File: src/rtl/dmem_pkg.sv
// Shared types and helpers for the line-granular data memory.
package dmem_pkg;

  typedef enum logic [1:0] {
    StIdle  = 2'd0,
    StRead  = 2'd1,
    StWrite = 2'd2,
    StDone  = 2'd3
  } state_e;

  localparam int unsigned DefLineBytes   = 16;
  localparam int unsigned DefDepthLines  = 16;
  localparam int unsigned DefAddrWidth   = 28;
  localparam int unsigned DefReadCycles  = 4;
  localparam int unsigned DefWriteCycles = 8;

  // Bit offset of byte lane k within a line.
  function automatic int unsigned lane(input int unsigned k);
    return 8 * k;
  endfunction

endpackage

File: src/rtl/data_memory_lines_if.sv
// Request/response bus between the data cache and the line memory.
interface data_memory_lines_if #(
  parameter int unsigned LINE_BYTES = 16,
  parameter int unsigned ADDR_WIDTH = 28
) ();
  logic                    read;
  logic                    write;
  logic [ADDR_WIDTH-1:0]   address;
  logic [8*LINE_BYTES-1:0] write_data;
  logic [LINE_BYTES-1:0]   byte_en;
  logic [8*LINE_BYTES-1:0] read_data;
  logic                    busywait;
  logic                    error;

  modport master (
    output read, write, address, write_data, byte_en,
    input  read_data, busywait, error
  );

  modport slave (
    input  read, write, address, write_data, byte_en,
    output read_data, busywait, error
  );
endinterface

File: src/rtl/dmem_line_array.sv
// Byte-addressable line storage: async clear, one byte-enabled write port, one comb read port.
module dmem_line_array
  import dmem_pkg::*;
#(
  parameter int unsigned LINE_BYTES  = 16,
  parameter int unsigned DEPTH_LINES = 16,
  localparam int unsigned IdxW = $clog2(DEPTH_LINES)
) (
  input  logic                    clock,
  input  logic                    reset,
  input  logic                    i_we,
  input  logic [IdxW-1:0]         i_widx,
  input  logic [8*LINE_BYTES-1:0] i_wdata,
  input  logic [LINE_BYTES-1:0]   i_ben,
  input  logic [IdxW-1:0]         i_ridx,
  output logic [8*LINE_BYTES-1:0] o_rdata
);

  logic [7:0] r_mem [DEPTH_LINES][LINE_BYTES];

  always_ff @(posedge clock or posedge reset) begin
    if (reset) begin
      for (int unsigned i = 0; i < DEPTH_LINES; i++) begin
        for (int unsigned k = 0; k < LINE_BYTES; k++) begin
          r_mem[i][k] <= '0;
        end
      end
    end else if (i_we) begin
      for (int unsigned k = 0; k < LINE_BYTES; k++) begin
        if (i_ben[k]) r_mem[i_widx][k] <= i_wdata[lane(k) +: 8];
      end
    end
  end

  always_comb begin
    o_rdata = '0;
    for (int unsigned k = 0; k < LINE_BYTES; k++) begin
      o_rdata[lane(k) +: 8] = r_mem[i_ridx][k];
    end
  end

endmodule

File: src/rtl/data_memory_lines.sv
// Line-granular data memory with cycle-counted latency, byte enables and fault reporting.
module data_memory_lines
  import dmem_pkg::*;
#(
  parameter int unsigned LINE_BYTES   = DefLineBytes,
  parameter int unsigned DEPTH_LINES  = DefDepthLines,
  parameter int unsigned ADDR_WIDTH   = DefAddrWidth,
  parameter int unsigned READ_CYCLES  = DefReadCycles,
  parameter int unsigned WRITE_CYCLES = DefWriteCycles
) (
  input  logic              clock,
  input  logic              reset,
  data_memory_lines_if.slave bus
);

  localparam int unsigned IdxW   = $clog2(DEPTH_LINES);
  localparam int unsigned MaxCyc = (READ_CYCLES > WRITE_CYCLES) ? READ_CYCLES : WRITE_CYCLES;
  localparam int unsigned CntW   = $clog2(MaxCyc) + 1;

  state_e                  r_state, w_state_d;
  logic [CntW-1:0]         r_count, w_count_d;
  logic [ADDR_WIDTH-1:0]   r_addr;
  logic [8*LINE_BYTES-1:0] r_wdata;
  logic [LINE_BYTES-1:0]   r_ben;
  logic [8*LINE_BYTES-1:0] r_rdata;
  logic [8*LINE_BYTES-1:0] w_line;
  logic                    w_accept;
  logic                    w_in_range;
  logic                    w_we;
  logic                    w_rd_load;

  assign w_in_range    = (r_addr < ADDR_WIDTH'(DEPTH_LINES));
  assign bus.read_data = r_rdata;

  always_comb begin
    w_state_d    = r_state;
    w_count_d    = r_count;
    w_accept     = 1'b0;
    w_we         = 1'b0;
    w_rd_load    = 1'b0;
    bus.busywait = 1'b0;
    bus.error    = 1'b0;
    unique case (r_state)
      StIdle: begin
        if (bus.read ^ bus.write) begin
          w_accept     = 1'b1;
          bus.busywait = 1'b1;
          w_state_d    = bus.read ? StRead : StWrite;
          w_count_d    = bus.read ? CntW'(READ_CYCLES - 1) : CntW'(WRITE_CYCLES - 1);
        end else if (bus.read && bus.write) begin
          bus.error = 1'b1;
        end
      end
      StRead, StWrite: begin
        bus.busywait = 1'b1;
        if (r_count == '0) begin
          w_state_d = StDone;
          w_rd_load = (r_state == StRead);
          w_we      = (r_state == StWrite) && w_in_range;
        end else begin
          w_count_d = r_count - CntW'(1);
        end
      end
      StDone: begin
        bus.error = !w_in_range;
        w_state_d = StIdle;
      end
      default: w_state_d = StIdle;
    endcase
    // Outputs are quiet while reset is held, even if a request is still asserted.
    if (reset) begin
      bus.busywait = 1'b0;
      bus.error    = 1'b0;
    end
  end

  always_ff @(posedge clock or posedge reset) begin
    if (reset) begin
      r_state <= StIdle;
      r_count <= '0;
      r_addr  <= '0;
      r_wdata <= '0;
      r_ben   <= '0;
      r_rdata <= '0;
    end else begin
      r_state <= w_state_d;
      r_count <= w_count_d;
      if (w_accept) begin
        r_addr  <= bus.address;
        r_wdata <= bus.write_data;
        r_ben   <= bus.byte_en;
      end
      if (w_rd_load) r_rdata <= w_in_range ? w_line : '0;
    end
  end

  dmem_line_array #(
    .LINE_BYTES  (LINE_BYTES),
    .DEPTH_LINES (DEPTH_LINES)
  ) u_array (
    .clock   (clock),
    .reset   (reset),
    .i_we    (w_we),
    .i_widx  (r_addr[IdxW-1:0]),
    .i_wdata (r_wdata),
    .i_ben   (r_ben),
    .i_ridx  (r_addr[IdxW-1:0]),
    .o_rdata (w_line)
  );

endmodule

File: src/flat_wrapper.sv
// flat-port wrapper written by rule: the top's interface ports become plain ports
module data_memory_lines_flat import dmem_pkg::*;
#(
  parameter int unsigned LINE_BYTES   = DefLineBytes,
  parameter int unsigned DEPTH_LINES  = DefDepthLines,
  parameter int unsigned ADDR_WIDTH   = DefAddrWidth,
  parameter int unsigned READ_CYCLES  = DefReadCycles,
  parameter int unsigned WRITE_CYCLES = DefWriteCycles
)
  (clock, reset, bus_read, bus_write, bus_address, bus_write_data, bus_byte_en, bus_read_data, bus_busywait, bus_error);
  data_memory_lines_if #(.LINE_BYTES(LINE_BYTES), .ADDR_WIDTH(ADDR_WIDTH)) bus_i ();
  input  logic clock;
  input  logic reset;
  input wire logic [$bits(bus_i.read)-1:0] bus_read;
  input wire logic [$bits(bus_i.write)-1:0] bus_write;
  input wire logic [$bits(bus_i.address)-1:0] bus_address;
  input wire logic [$bits(bus_i.write_data)-1:0] bus_write_data;
  input wire logic [$bits(bus_i.byte_en)-1:0] bus_byte_en;
  output wire logic [$bits(bus_i.read_data)-1:0] bus_read_data;
  output wire logic [$bits(bus_i.busywait)-1:0] bus_busywait;
  output wire logic [$bits(bus_i.error)-1:0] bus_error;
  assign bus_i.read = bus_read;
  assign bus_i.write = bus_write;
  assign bus_i.address = bus_address;
  assign bus_i.write_data = bus_write_data;
  assign bus_i.byte_en = bus_byte_en;
  assign bus_read_data = bus_i.read_data;
  assign bus_busywait = bus_i.busywait;
  assign bus_error = bus_i.error;
  data_memory_lines #(.LINE_BYTES(LINE_BYTES), .DEPTH_LINES(DEPTH_LINES), .ADDR_WIDTH(ADDR_WIDTH), .READ_CYCLES(READ_CYCLES), .WRITE_CYCLES(WRITE_CYCLES)) u_core (.clock(clock), .reset(reset), .bus(bus_i));
endmodule
File: config.mk
export PLATFORM = asap7
export DESIGN_NAME = data_memory_lines_flat
export DESIGN_NICKNAME = d
export VERILOG_FILES = /design/src/rtl/dmem_pkg.sv /design/src/rtl/data_memory_lines_if.sv /design/src/rtl/dmem_line_array.sv /design/src/rtl/data_memory_lines.sv /design/src/flat_wrapper.sv
export SDC_FILE = /design/constraint.sdc
export NUM_CORES = 2
export LEC_CHECK = 0
export BUFFER_PORTS_ARGS = -buffer_cell BUFx4_ASAP7_75t_R
export CAP_MARGIN = 20
export CORE_ASPECT_RATIO = 1.25
export CORE_UTILIZATION = 55
export CORNER = BC
export DETAILED_ROUTE_END_ITERATION = 8
export PLACE_DENSITY_LB_ADDON = 0.12
export RECOVER_POWER = 100
export SETUP_SLACK_MARGIN = 10.0
export SLEW_MARGIN = 20
export SYNTH_ARGS = -nofsm -noshare
export SYNTH_HDL_FRONTEND = slang
export SYNTH_SLANG_ARGS = --single-unit
File: constraint.sdc
# times in ps, capacitances in fF
create_clock -name clock -period 9490 [get_ports clock]
set_input_delay 949 -clock clock [delete_from_list [all_inputs] [get_ports clock]]
set_output_delay 949 -clock clock [all_outputs]
set_load 3 [all_outputs]
==> metrics.md <==
| Metric | Value |
|---|---|
| Min Hold Slack | `38.7 ps` |
| Worst path required time | `~8500 ps` |
| Row count | `240` |
| CP Cell Sequence | `BUFx4 > INVx1 > BUFx2 > OA211x2 > BUFx4` |
| Routed wl M3 | `approximately 27000 um` |
| Slew of the pin with the lowest slew margin | `757 ps` |
| Ant. Diodes | `0` |
| Final Cell Area | `about 2000 um^2` |
| PortBufs | `around 300` |
| Hold path start | `u_core.r_count[3]$_DFFE_PP0P_` |
| Initial DRC Count | `around 5200` |
| # resized after CTS | `0` |
| Drt total wl | `51700 um` |
| Final setup fails | `0` |
| Tot GR Track Use | `between 15 and 20%` |
| Power share of the clock group | `between 20% and 30%` |
| Distinct cells, synth | `34` |
| # H-tree levels | `3` |
| GR Layer Usage M4 | `under 10%` |
| Fin crit share | `between 20 and 25%` |
| Vias/cell | `8.97` |
| Mapped Cells | `about 13000` |
| Nets@finish | `roughly 15000` |
| Crit. End Element | `output port` |
| # Post-CTS Setup Buffers | `0` |
| R2R Setup Slk | `between 8000 and 9000 ps` |
| Logic pwr share | `between 40% and 50%` |
| WHS Path Cells | `1` |
| Part of the power in registers | `22.2%` |
| Max-cap violations | `20` |
| #FFs+latches synth | `around 2400` |
| Worst Setup Start Kind | `primary input` |
| Leak pwr | `1060 nW` |
| Mapped cell area | `1860 um^2` |
| WL M4 | `slightly below 8000 um` |
| DR vias | `~140k` |
| GR Overflow Total | `0` |
| Share of post-route cells with drive strength above 1 | `29.6%` |
| RSZ-0062 raised after global routing | `no` |
| M3 Track Usage GR | `35.0%` |
| Vias in the first global route | `124510` |
| Int Pwr | `around 0.00064 W` |
| Die Span X | `54.0 um` |
| Worst vdd ir | `roughly 0.40 mV` |
| Setup_tns | `0 ps` |
| Reg clk slew, reported paths | `roughly 15 ps` |
| Post-synthesis async set-or-reset flop share | `100%` |
| Ys Warns | `1` |
| Status | `complete, but fails checks` |
| Fin crit period | `between 2000 and 2500 ps` |
| Hold buffers post-CTS | `0` |
| Failing checks | `max-capacitance violations, max-slew violations` |
| Critical Path Max Stage Delay | `about 68 ps` |
| Initial Utilization | `55.3%` |
| Worst hold path class | `reg -> reg` |
| Sw frac | `43.2%` |
| WHS Endpoint | `u_core.r_count[3]$_DFFE_PP0P_` |
| Clock sink total | `about 2400` |
| M2 WL | `approximately 16000 um` |
| Largest delay contributor family on the critical path | `buffers and inverters` |
| Setup crit start | `reset` |
| Fmax | `between 400 and 500 MHz` |
| Commonest cells after routing, fill and taps aside | `DFFASRHQNx1 (2354), TIEHIx1 (2354), INVx1 (2327)` |
| Pin count of the biggest net entering global routing | `approximately 180` |
| CTS tree | `built` |
| Worst path most repeated cell | `BUFx4` |
| First-pass GRT wire length | `~75000 um` |
| Final hold vios | `0` |
| Area Growth Syn to Fin | `7.65%` |
| WP buf/inv | `4` |
| # DRC | `0` |
| Reg2reg start | `u_core.r_addr[0]$_DFFE_PP0P_` |
| Die Area | `approximately 3600 um^2` |
| Critical path peak fanout | `32` |
| Mean post-synth cell area | `0.139 um^2` |
| M2 Usage GRT | `a little under two fifths` |
| Busiest metal layer after global routing | `M2` |
| Slowest-stage cell, CP | `INVx1` |
| Pins Over Slew Limit | `about 2500` |
| Ports | `306` |
| Clock Latency Late Sink | `101 ps` |
| CTS root buffer | `BUFx16f` |
| CTS max path bufs | `3` |
| Max_slew headroom | `-137%` |
| Cts bufs inserted | `approximately 120` |
| Pwr Density | `between 500 and 600 nW/um^2` |
| Synth Flop Type | `DFFASRHQNx1` |
| FF-to-FF path depth | `8` |
| Reg-to-reg endpoint | `u_core.u_array.r_mem[314]$_DFFE_PP0P_` |
| WS Path Type | `in -> out` |
| Placed inst area | `around 1900 um^2` |
| Routed Antenna Nets | `0` |
| Setup Skew | `16.2 ps` |
| Dpl hpwl | `~32000 um` |
| Die height | `67.1 um` |
| Final Worst Setup Slack | `about 7400 ps` |
| GP Congestion | `slightly below 0.6` |
| Wire per inst | `about 3.3 um` |
| Post-place setup slack | `~7400 ps` |
| Sequential fraction of the synthesis area | `47.9%` |
| Core ar. | `approximately 3400 um^2` |
| P_sw | `~0.00048 W` |
| CP arrival | `approximately 1200 ps` |
| DR pass1 iterations | `5` |
==> state kept, by name, indices dropped and copies added (netlist names) <==
| signal | flops |
|---|---|
| u_core.r_wdata | 128 |
| u_core.bus.read_data | 128 |
| u_core.r_state | 2 |
| u_core.r_addr | 28 |
| u_core.u_array.r_mem | 2048 |
| u_core.r_ben | 16 |
| u_core.r_count | 4 |
==> cell type report <==
| cell class | count | area (um^2) |
|---|---|---|
| Clock buffer | 171 | 60.0 |
| Timing Repair Buffer | 481 | 50.7 |
| Tap cell | 722 | 21.1 |
| Fill cell | 17680 | 1370 |
| Multi-Input combinational cell | 7462 | 771 |
| Inverter | 2329 | 102 |
| Sequential cell | 2354 | 892 |
| Tie cell | 2354 | 103 |
| Clock inverter | 39 | 4.16 |
==> kinds of logic (layout without fill, tap and decap cells) <==
family | after synthesis | count (layout) | synth area share [%]
other cells | 1 | 2354 | 0.00235
compound gates | 3790 | 3790 | 22.2
xor+xnor | 3 | 3 | 0.0258
flops | 2354 | 2354 | 47.9
simple gates | 3669 | 3669 | 19.3
buf+inv | 3549 | 3020 | 10.6
==> per-stage QoR <==
stage               instances  power (W)  util (%)
floorplan               15719   0.000679         -
global placement        15668   0.000771      57.5
detailed placement      15674   0.000772      57.6
CTS                     15884    0.00110      59.5
global route            15912    0.00114      59.5
finish                  15912    0.00112      59.5
==> how the worst max path moves through the flow <==
stage                               to  slack (ps)  cells past startpoint
after floorplan           bus_busywait        1743                      2
after global placement    bus_busywait        7426                      5
after detailed placement  bus_busywait        7420                      5
after CTS                 bus_busywait        7419                      5
after global routing      bus_busywait        7351                      5
final                     bus_busywait        7369                      5
==> power groups by stage <==
stage	sequential, W	combinational (W)	clock (W)
3_5_place_dp	0.000255	0.000517	0
6_report	0.000249	0.000545	0.000328
2_1_floorplan	0.000256	0.000422	0
4_1_cts	0.000249	0.000519	0.000329
5_1_grt	0.000250	0.000555	0.000339
3_3_place_gp	0.000255	0.000516	0
==> synthesized netlist by cell type (3+ instances only) <==
cell	n	area share [%]
AND4x2	240	1.5
BUFx6f	3	0.023
BUFx2	1121	4.4
AND2x2	13	0.061
OR3x1	70	0.33
BUFx12f	26	0.37
OR4x1	2052	11
INVx1	2327	5.5
AND4x1	21	0.12
OA21x2	2222	12
DFFASRHQNx1	2354	48
BUFx3	67	0.31
AO32x1	129	0.81
OAI21x1	3	0.019
NOR2x1	9	0.042
AND5x2	3	0.047
OA211x2	1026	6.4
NAND2x1	1119	5.3
OA33x2	256	2.0
OR2x2	130	0.61
BUFx4f	3	0.019
AO21x1	152	0.71
AND3x1	7	0.033
==> layer usage <==
layer | vias to the layer above | share of wire [%]
M7 | - | 0
M6 | 0 | 0.012
M5 | 10 | 3.0
M4 | 940 | 15
M3 | 13589 | 51
M2 | 79861 | 31
M1 | 48309 | -
Power figures use the tool's default switching activity.
